$ cat config.mk
export PLATFORM = asap7
export DESIGN_NAME = demux16b4_buf
export DESIGN_NICKNAME = d
export VERILOG_FILES = /design/src/rtl/demux16b4_buf.sv
export SDC_FILE = /design/constraint.sdc
export NUM_CORES = 1
export LEC_CHECK = 0
export ABC_CLOCK_PERIOD_IN_PS = 330
export CORE_UTILIZATION = 24
export CORNER = TC
export CTS_CLUSTER_SIZE = 12
export DETAILED_ROUTE_END_ITERATION = 10
export DONT_BUFFER_PORTS = 1
export GPL_TIMING_DRIVEN = 0
export PLACE_DENSITY = 0.4
export SETUP_SLACK_MARGIN = 20.0
export SLEW_MARGIN = 20
export SYNTH_ARGS = -nofsm -noshare
export SYNTH_HDL_FRONTEND = slang
export SYNTH_SLANG_ARGS = --single-unit
$ cat constraint.sdc
# times in ps, capacitances in fF
create_clock -name clk -period 330 [get_ports clk]
set_clock_uncertainty 10 [all_clocks]
set_input_delay 49.5 -clock clk [delete_from_list [all_inputs] [get_ports clk]]
set_output_delay 49.5 -clock clk [all_outputs]
set_load 2 [all_outputs]
$ cat src/rtl/demux16b4_buf.sv
// demux16b4_buf: buffered 1-to-4 demultiplexer, one producer stream steered into four per-channel FIFOs
// Ports: clk/rst (sync active-high reset); in_valid/in_ready/in_data/in_sel producer handshake;
//        out_valid[i]/out_ready[i]/out_data0..3 per-channel consumer handshakes; occ packed occupancy counts.
// Optional: define DEMUX16B4_BCAST_EN to add in_bcast, which pushes one word into all four FIFOs atomically.
module demux16b4_buf #(
    parameter int WIDTH = 16,
    parameter int DEPTH = 2,
    localparam int CW = $clog2(DEPTH + 1)
) (
    input  logic             clk,
    input  logic             rst,
    input  logic             in_valid,
    output logic             in_ready,
    input  logic [WIDTH-1:0] in_data,
    input  logic [1:0]       in_sel,
`ifdef DEMUX16B4_BCAST_EN
    input  logic             in_bcast,
`endif
    output logic [3:0]       out_valid,
    input  logic [3:0]       out_ready,
    output logic [WIDTH-1:0] out_data0,
    output logic [WIDTH-1:0] out_data1,
    output logic [WIDTH-1:0] out_data2,
    output logic [WIDTH-1:0] out_data3,
    output logic [4*CW-1:0]  occ
);
    localparam int PW = $clog2(DEPTH);
    logic [WIDTH-1:0] mem [4][DEPTH];
    logic [CW-1:0]    cnt [4];
    logic [PW-1:0]    hd [4];
    logic [PW-1:0]    tl [4];
    logic [3:0]       full;
    logic [3:0]       push;
    logic [3:0]       pop;
    for (genvar i = 0; i < 4; i++) begin : g_ch
        assign full[i]           = cnt[i] == CW'(DEPTH);
        assign out_valid[i]      = cnt[i] != '0;
        assign occ[i*CW +: CW]   = cnt[i];
    end
    // Readiness uses the registered counts only, so a full channel refuses a push even when it pops this cycle.
`ifdef DEMUX16B4_BCAST_EN
    assign in_ready = in_bcast ? ~|full : ~full[in_sel];
    assign push     = {4{in_valid && in_ready}} & (in_bcast ? 4'hf : 4'b0001 << in_sel);
`else
    assign in_ready = ~full[in_sel];
    assign push     = {4{in_valid && in_ready}} & (4'b0001 << in_sel);
`endif
    assign pop       = out_valid & out_ready;
    assign out_data0 = mem[0][hd[0]];
    assign out_data1 = mem[1][hd[1]];
    assign out_data2 = mem[2][hd[2]];
    assign out_data3 = mem[3][hd[3]];
    always_ff @(posedge clk) begin
        if (rst) begin
            for (int c = 0; c < 4; c++) begin
                cnt[c] <= '0;
                hd[c]  <= '0;
                tl[c]  <= '0;
                for (int d = 0; d < DEPTH; d++) mem[c][d] <= '0;
            end
        end else begin
            for (int c = 0; c < 4; c++) begin
                if (push[c]) begin
                    mem[c][tl[c]] <= in_data;
                    tl[c]         <= tl[c] + PW'(1);
                end
                if (pop[c]) hd[c] <= hd[c] + PW'(1);
                cnt[c] <= cnt[c] + CW'(push[c]) - CW'(pop[c]);
            end
        end
    end
endmodule
==> flow_metrics.env, run 1 <==
export IMPL_dr_pass1_iters=4
export IMPL_clock_latency_ps=87
export IMPL_drtAntennaViolNets=0
export IMPL_ys_seq_area_share_pct=42.54
export IMPL_wl_mm=2.872
export IMPL_core_um2=404.6
export IMPL_violations="setup timing"
export IMPL_place_congestion=0.5498
export IMPL_ir_drop_mv=3.007
export IMPL_crit_type="reg -> out"
export IMPL_grt_pass1_vias=6367
export IMPL_syn_inst=774
export IMPL_seqCellArea_um2=42.01
export IMPL_htree_levels=4
export IMPL_worst_ep_required_time_ps=271
export IMPL_start_util_pct=24.40
export IMPL_multi_input_area_um2=45.33
export IMPL_power_density_nw_per_um2=10590
export IMPL_fill_cells=1921
export IMPL_die_area_um2=496.4
export IMPL_post_route_period_util_pct=104.6
export IMPL_clock_power_share_pct=45.4
export IMPL_ys_flop_type="DFFHQNx1"
export IMPL_drt_iter0_markers=100
export IMPL_syn_nets=799
export IMPL_max_slew_margin_rel_pct=77.60
export IMPL_nets=886
export IMPL_maxSlewViolCount=0
export IMPL_grt_max_degree=17
export IMPL_grt_pass1_wl_mm=4.119
export IMPL_boundaryPins=102
export IMPL_drt_vias_per_instance=7.073
export IMPL_comb_power_share_pct=10.6
export IMPL_synth_area_um2=98.71
export IMPL_grt_overflow=0
export IMPL_rsz0062_at_grt="true"
export IMPL_m3_usage_pct=12.94
export IMPL_cp_slowest_cell="DFFHQNx1"
export IMPL_ys_seq_elements=144
export IMPL_power_internal_uw=914.8
export IMPL_cp_top_family="flip-flops"
export IMPL_p_leak_uw=0.1209
export IMPL_critPathLaunchType="flop"
export IMPL_crit_chain="INVx2 -> OR3x1 -> AO21x1 -> AND2x4 -> BUFx6f"
export IMPL_vias=7229
export IMPL_slowest_delay_ps=68
export IMPL_drc=0
export IMPL_use_m2_pct=16.69
export IMPL_path_clk_slew_ps=18
export IMPL_grt_use_m4_pct=2.781
export IMPL_yosysWarningCount=1
export IMPL_ys_async_sr_fraction_pct=0
export IMPL_power_switching_uw=305.8
export IMPL_crit_path_max_fanout=6
export IMPL_fmax_mhz=2898
export IMPL_setup_viol=1
export IMPL_cp_arrival_ps=286
export IMPL_cts_buffers=17
export IMPL_tightestPinTransition_ps=71.69
export IMPL_cts_tree="built"
export IMPL_root_buffer="BUFx4"
export IMPL_diodes=0
export IMPL_cp_num_buf_inv=2
export IMPL_clk_path_buf_depth=2
export IMPL_end_kind="primary output"
export IMPL_num_rows=74
export IMPL_io_buffers=0
export IMPL_hp_class="in -> reg"
export IMPL_p_seq_share_pct=44.0
export IMPL_cts_sinks=144
export IMPL_fin_crit_ps=345.0
export IMPL_die_w_um=22.28
export IMPL_switching_share_pct=25.05
export IMPL_setup_slack_ps=-15.05
export IMPL_top_usage_layer="M2"
export IMPL_drive_above_1_share_pct=39.36
export IMPL_syn_avg_cell_area_um2=0.1275
export IMPL_status="finished, violations left"
export IMPL_holdWs_ps=4.732
export IMPL_yosysUniqueCellTypes=35
export IMPL_grt_use_total_pct=6.947
export IMPL_dp_hpwl_mm=2.020
export IMPL_layout_area_overhead_vs_synth_pct=16.75
export IMPL_wl_per_cell_um=2.810
export IMPL_die_y_um=22.28
export IMPL_hold_viol=0
export IMPL_timing_max_cap_violations=0
export IMPL_postLayoutCoreUtil_pct=28.48
## worst paths after layout
kind	start	endpoint	slack, ps	depth (start not counted)
setup reg to reg	cnt[3][1]	mem[3][2]	32	7
hold reg to reg	mem[1][4]	mem[1][4]	44	1
setup / recovery	cnt[3][0]	in_ready	-15	5
hold / removal	in_data[8]	mem[0][8]	5	3
## routing by layer
layer	wire [um]	vias up
M7	0	-
M6	0	0
M5	64	0
M4	219	66
M3	1315	326
M2	1272	4029
M1	-	2808
## cells in the final DEF, fill, tap and decap left out, types with 14 or more instances in the layout
master,synthesis,final
OA21x2,79,79
NAND2x1,84,84
OR3x1,39,39
BUFx2,33,76
BUFx3,16,30
BUFx10,0,19
AO32x2,25,25
OA211x2,39,39
BUFx6f,6,14
AO32x1,30,30
OAI21x1,33,33
INVx1,124,124
AO21x1,44,44
DFFHQNx1,144,143
## sequential cells by signal, summed over array words and instances (netlist names)
name  count
cnt       8
mem     128
tl        4
hd        4
## worst min-delay path, stage by stage
cell,delay [ps]
BUFx2,15
BUFx2,26
AO21x1,25
## power groups by stage
stage | registers, uW | clock network [uW] | logic (uW)
3_3_place_gp | 555 | 0 | 106
5_1_grt | 537 | 578 | 138
4_1_cts | 538 | 562 | 129
6_report | 537 | 554 | 130
2_1_floorplan | 554 | 0 | 89.4
3_5_place_dp | 555 | 0 | 106
## area by class of cell
cell class                 instances  share of cell area [%]
buffer                            59                   5.833
multi-input combinational        438                   39.33
tap                              148                   3.745
clock buffer                      24                   4.340
sequential                       144                   36.45
inverter                         133                   5.213
timing repair buffer              68                   4.441
clock inverter                     8                  0.6452
## repair_timing
action	CTS	global route
cloned	1	1
hold buffers	55	0
setup endpoints to repair	63	62
pin swaps	2	0
setup buffers	2	9
endpoints found under the hold margin	139	0
resized for setup	28	16
## Yosys cell counts, drive strengths merged, types with 15 or more instances
master | n | area share [%]
OA21 | 79 | 8.2
NAND2 | 85 | 7.6
OA211 | 39 | 4.6
OAI21 | 33 | 3.9
AND3 | 16 | 1.6
AO21 | 44 | 3.9
BUF | 59 | 5.5
DFFHQN | 144 | 43
INV | 133 | 6.1
OR3 | 39 | 3.5
AND2 | 15 | 1.4
AO32 | 55 | 6.9
## per-stage QoR
step,power (uW),area [um2],cells,setup TNS [ps],worst slack (ps)
finish,1221,115.2,1022,-15.05,-15.05
global route,1253,115.2,1022,-27.31,-27.31
CTS,1229,113.7,1012,-19.72,-19.72
detailed placement,661.3,103.0,922,0,34.57
global placement,661.3,103.0,922,0,33.91
floorplan,643.5,98.71,774,0,56.05
## logic make-up after synthesis
group	count (synthesis)	share of synthesized area, %
AND/OR/NAND/NOR	171	15.88
XOR/XNOR	8	1.300
AO/OA/AOI/OAI	259	28.69
flip-flops	144	42.54
buffers and inverters	192	11.60
(Power assumes the default switching activity.)
==> run 2, diff against run 1 <==
--- a/config.mk
+++ b/config.mk
@@ -8,6 +8,7 @@
 export ABC_CLOCK_PERIOD_IN_PS = 330
 export CORE_UTILIZATION = 24
 export CORNER = TC
+export CTS_BUF_LIST = BUFx8_ASAP7_75t_R
 export CTS_CLUSTER_SIZE = 12
 export DETAILED_ROUTE_END_ITERATION = 10
 export DONT_BUFFER_PORTS = 1
==> flow_metrics.env, run 2 (synthesis gave the netlist of run 1 again) <==
export IMPL_grt_overflow=0
export IMPL_grt_pass1_vias=6208
export IMPL_nets=843
export IMPL_grt_pass1_wl_mm=4.061
export IMPL_drt_iter0_markers=133
export IMPL_crit_chain="INVx2 -> OR3x1 -> AO21x1 -> AND2x4 -> BUFx6f"
export IMPL_start_util_pct=24.40
export IMPL_total_power_uw=1066
export IMPL_vias=7033
export IMPL_wl_mm=2.835
export IMPL_final_area_um2=109.2
export IMPL_tightestPinTransition_ps=71.65
export IMPL_wl_per_cell_um=2.896
export IMPL_htree_levels=4
export IMPL_drc=0
export IMPL_hp_class="in -> reg"
export IMPL_clk_path_buf_depth=2
export IMPL_crit_type="reg -> out"
export IMPL_critPathLaunchType="flop"
export IMPL_timing_max_cap_violations=0
export IMPL_clock_latency_ps=65
export IMPL_setup_viol=0
export IMPL_final_cell_mix="DFFHQNx1, INVx1, NAND2x1, OA21x2, BUFx2"
export IMPL_grt_max_degree=17
export IMPL_p_leak_uw=0.1091
export IMPL_ir_drop_mv=2.904
export IMPL_dr_pass1_iters=4
export IMPL_top_regs="mem x128, cnt x8"
export IMPL_max_slew_margin_rel_pct=77.61
export IMPL_drt_vias_per_instance=7.184
export IMPL_status="finished, final reports clean"
export IMPL_grt_use_total_pct=6.870
export IMPL_cp_arrival_ps=264
export IMPL_cts_tree="built"
export IMPL_die_y_um=22.28
export IMPL_die_area_um2=496.4
export IMPL_fin_crit_ps=324.0
export IMPL_cp_slowest_cell="DFFHQNx1"
export IMPL_crit_path_max_fanout=6
export IMPL_boundaryPins=102
export IMPL_io_buffers=0
export IMPL_final_common_cell="DFFHQNx1"
export IMPL_place_congestion=0.5498
export IMPL_power_density_nw_per_um2=9757
export IMPL_num_rows=74
export IMPL_cts_sinks=144
export IMPL_core_um2=404.6
export IMPL_dpl_cell_area_um2=103.0
export IMPL_layout_area_overhead_vs_synth_pct=10.68
export IMPL_post_route_period_util_pct=98.17
export IMPL_largest_reg_flops=128
export IMPL_end_kind="primary output"
export IMPL_path_clk_slew_ps=17
export IMPL_drive_above_1_share_pct=35.86
export IMPL_maxSlewViolCount=0
export IMPL_dp_hpwl_mm=2.020
export IMPL_die_w_um=22.28
export IMPL_hold_viol=0
export IMPL_root_buffer="BUFx8"
export IMPL_cts_buffers=17
export IMPL_max_flop_register="mem"
export IMPL_fmax_mhz=3087
export IMPL_slowest_delay_ps=69
export IMPL_diodes=0
export IMPL_drtAntennaViolNets=0
export IMPL_worst_ep_required_time_ps=271
export IMPL_rsz0062_at_grt="true"
[run 2: cell count changes in the layout (fill, tap and decap cells not counted), sizes merged]
cell	delta
INV	+7
BUF	-50
[run 2: layer usage]
metal  GRT usage (%)  wire [um]  up-vias
M3             12.85       1300      320
M1                 -          -     2722
M5             1.737         69        0
M7                 0          0        -
M4             2.649        212       64
M2             16.35       1251     3927
M6                 0          0        0
[run 2: where the power goes]
group / internal, uW / switching [uW]
sequential: 530 / 6.55
combinational: 47.5 / 71.1
clock: 193 / 218
total: 771 / 295
[run 2: final cells by class]
type	instances	area (um2)
buffer	59	5.584
clock buffer	17	2.974
clock inverter	15	1.181
fill	1886	295.3
inverter	133	6.007
multi-input combinational	438	45.33
sequential	144	41.99
tap	148	4.316
timing repair buffer	25	1.866
[run 2: critical path: cells and delay by family, from the launching register on]
kind,cells,cell delay [ps]
simple gates,2,58
flops,1,69
compound gates,1,27
buf+inv,2,43
[run 2: metrics by stage]
| step | std cells | utilization [%] | hold WS (ps) | worst slack, ps | setup TNS, ps |
|---|---|---|---|---|---|
| detailed placement | 922 | 25.46 | 43.84 | 34.57 | 0 |
| floorplan | 774 | - | 41.37 | 56.05 | 0 |
| global placement | 922 | 25.46 | 43.15 | 33.91 | 0 |
| global route | 979 | 27.00 | 0.8718 | -3.747 | -3.747 |
| CTS | 978 | 26.97 | 1.134 | 1.551 | 0 |
| finish | 979 | 27.00 | 5.215 | 6.032 | 0 |
[run 2: path summary, 6_finish.rpt]
check | from | to | slack [ps] | depth (start not counted)
worst max register to register | cnt[3][0] | mem[1][12] | 34 | 7
worst min register to register | mem[1][4] | mem[1][4] | 44 | 1
worst max-delay path | cnt[3][0] | in_ready | 6 | 5
worst min-delay path | out_ready[2] | cnt[2][1] | 5 | 3
[run 2: what timing repair did]
| action | 4_1_cts | 5_1_grt |
|---|---|---|
| resized for setup | 5 | 4 |
| pin swaps | 2 | 0 |
| endpoints found under the hold margin | 134 | 0 |
| cloned | 1 | 0 |
| setup endpoints to repair | 6 | 21 |
| setup buffers | 2 | 1 |
| hold buffers | 21 | 0 |
==> run 3, diff against run 2 <==
--- a/config.mk
+++ b/config.mk
@@ -6,14 +6,14 @@
 export NUM_CORES = 1
 export LEC_CHECK = 0
 export ABC_CLOCK_PERIOD_IN_PS = 330
-export CORE_UTILIZATION = 24
+export CORE_UTILIZATION = 50
 export CORNER = TC
 export CTS_BUF_LIST = BUFx8_ASAP7_75t_R
 export CTS_CLUSTER_SIZE = 12
 export DETAILED_ROUTE_END_ITERATION = 10
 export DONT_BUFFER_PORTS = 1
 export GPL_TIMING_DRIVEN = 0
-export PLACE_DENSITY = 0.4
+export PLACE_DENSITY = 0.68
 export SETUP_SLACK_MARGIN = 20.0
 export SLEW_MARGIN = 20
 export SYNTH_ARGS = -nofsm -noshare
==> flow_metrics.env, run 3 (synthesis gave the netlist of run 1 again) <==
export IMPL_post_route_period_util_pct=92.61
export IMPL_maxSlewViolCount=0
export IMPL_cts_tree="built"
export IMPL_cts_sinks=144
export IMPL_start_util_pct=51.25
export IMPL_fin_tns_setup_ps=0
export IMPL_wl_mm=2.321
export IMPL_final_common_cell="DFFHQNx1"
export IMPL_m4_length_um=315
export IMPL_hp_class="in -> reg"
export IMPL_wl_m2_um=851
export IMPL_drt_vias_per_instance=7.795
export IMPL_root_buffer="BUFx8"
export IMPL_cts_buffers=17
export IMPL_htree_levels=4
export IMPL_worstSetupStartpoint="cnt[2][0]"
export IMPL_die_w_um=16.05
export IMPL_dp_cells=876
export IMPL_rsz0062_at_grt="true"
export IMPL_cp_endpoint="in_ready"
export IMPL_p_leak_uw=0.1097
export IMPL_fin_crit_ps=305.6
export IMPL_status="finished, final reports clean"
export IMPL_power_density_nw_per_um2=9793
export IMPL_clk_path_buf_depth=2
export IMPL_critPathLaunchType="flop"
export IMPL_switching_share_pct=24.46
export IMPL_wl_per_cell_um=2.482
export IMPL_grt_overflow=0
export IMPL_rr_worst_depth=8
export IMPL_timing_rr_start="cnt[3][1]"
export IMPL_grt_use_total_pct=10.85
export IMPL_clock_power_share_pct=38.2
export IMPL_path_clk_slew_ps=16
export IMPL_die_y_um=16.05
export IMPL_fmax_mhz=3272
export IMPL_boundaryPins=102
export IMPL_drc=0
export IMPL_max_flop_register="mem"
export IMPL_hold_viol=0
export IMPL_setup_viol=0
export IMPL_io_buffers=0
export IMPL_top_regs="mem x128, cnt x8"
export IMPL_slowest_delay_ps=58
export IMPL_clock_latency_ps=63
export IMPL_crit_type="reg -> out"
export IMPL_drtAntennaViolNets=0
export IMPL_power_switching_uw=259.2
export IMPL_dr_wl_m3_mm=1.086
export IMPL_p_seq_share_pct=50.7
export IMPL_reg2reg_to="mem[3][11]"
export IMPL_max_slew_margin_rel_pct=81.46
export IMPL_ir_drop_mv=3.072
export IMPL_dp_hpwl_mm=1.639
export IMPL_final_cell_mix="DFFHQNx1, INVx1, NAND2x1, OA21x2, BUFx2"
export IMPL_num_rows=51
export IMPL_grt_pass1_wl_mm=3.498
export IMPL_tightestPinTransition_ps=59.34
export IMPL_drive_above_1_share_pct=35.89
export IMPL_dr_pass1_iters=4
export IMPL_end_kind="primary output"
export IMPL_drt_iter0_markers=106
export IMPL_timing_max_cap_violations=0
export IMPL_fill_cells=1006
export IMPL_nets=846
export IMPL_crit_chain="INVx2 -> OR3x1 -> AO21x1 -> AND2x4 -> BUFx6f"
export IMPL_vias=7288
export IMPL_grt_pass1_vias=6553
export IMPL_diodes=0
export IMPL_cp_arrival_ps=246
export IMPL_core_um2=192.6
export IMPL_place_congestion=0.5642
export IMPL_worst_ep_required_time_ps=271
export IMPL_die_area_um2=257.6
export IMPL_rrSetupSlack_ps=44
export IMPL_grt_max_degree=17
export IMPL_holdPathStages=3
export IMPL_comb_power_share_pct=11.0
export IMPL_crit_path_max_fanout=6
export IMPL_layout_area_overhead_vs_synth_pct=9.631
export IMPL_cp_slowest_cell="DFFHQNx1"
export IMPL_largest_reg_flops=128
export IMPL_power_internal_uw=800.4
export IMPL_fin_cells=935
run 3: cell types whose count changed in the layout (fill, tap and decap cells not counted):
cell      delta
BUFx8        +4
INVx5        -4
BUFx2        +3
INVx1        +2
INVx4        -2
DFFHQNx1     -1
DFFHQNx2     +1
INVx2        +1
INVx3        -1
INVx6        -1
run 3: worst min-delay path by stage:
stage / end / start
after floorplan: mem[1][14] / mem[1][14]
after global placement: mem[1][8] / mem[1][8]
after detailed placement: mem[1][8] / mem[1][8]
after CTS: cnt[0][1] / out_ready[0]
after global routing: cnt[3][1] / out_ready[3]
final: cnt[3][1] / out_ready[3]
run 3: worst max-delay path: cells and delay by family, from the launching register on:
| family | cells | cell delay [ps] |
|---|---|---|
| buf+inv | 2 | 40 |
| compound gates | 1 | 27 |
| simple gates | 2 | 57 |
| flops | 1 | 58 |
run 3: final cells by class:
class	count	area (um2)	area share, %
plain buffers	59	5.540	5.120
clock buffers	21	3.674	3.395
clock inverters	10	0.5540	0.5120
inverters	133	6.007	5.551
multi-input cells	438	45.33	41.89
flip-flops and latches	144	42.01	38.82
well taps	102	2.974	2.749
repair buffers	28	2.129	1.967
run 3: metrics by stage:
step / hold slack [ps] / util [%] / setup WS, ps / total power [uW] / instance area, um2
final: 4.416 / 56.19 / 24.40 / 1060 / 108.2
after floorplan: 41.37 / - / 56.05 / 643.5 / 98.71
after detailed placement: 43.64 / 52.80 / 40.54 / 657.5 / 101.7
after CTS: 2.316 / 56.13 / 22.31 / 1062 / 108.1
after global routing: 1.081 / 56.19 / 14.13 / 1083 / 108.2
after global placement: 43.43 / 52.80 / 42.79 / 656.3 / 101.7
run 3: what timing repair did:
item	CTS	global route
gates resized for setup	4	3
setup buffers	6	0
pin swaps	0	2
gates cloned	0	1
hold endpoints to repair	133	0
hold buffers	21	0
setup endpoints to repair	1	22
run 3: metal layers:
metal / share of wire [%] / vias up / global-route usage, %
M2: 37 / 3932 / 24.91
M7: 0 / - / 0
M6: 0 / 0 / 0
M4: 14 / 78 / 4.400
M5: 2.9 / 0 / 2.998
M3: 47 / 551 / 20.79
M1: - / 2727 / -
run 3: power groups by stage:
| stage | sequential (uW) | clock [uW] | combinational, uW |
|---|---|---|---|
| floorplan | 554 | 0 | 89.4 |
| global placement | 555 | 0 | 102 |
| detailed placement | 555 | 0 | 103 |
| CTS | 538 | 407 | 117 |
| global route | 537 | 424 | 122 |
| finish | 538 | 405 | 117 |
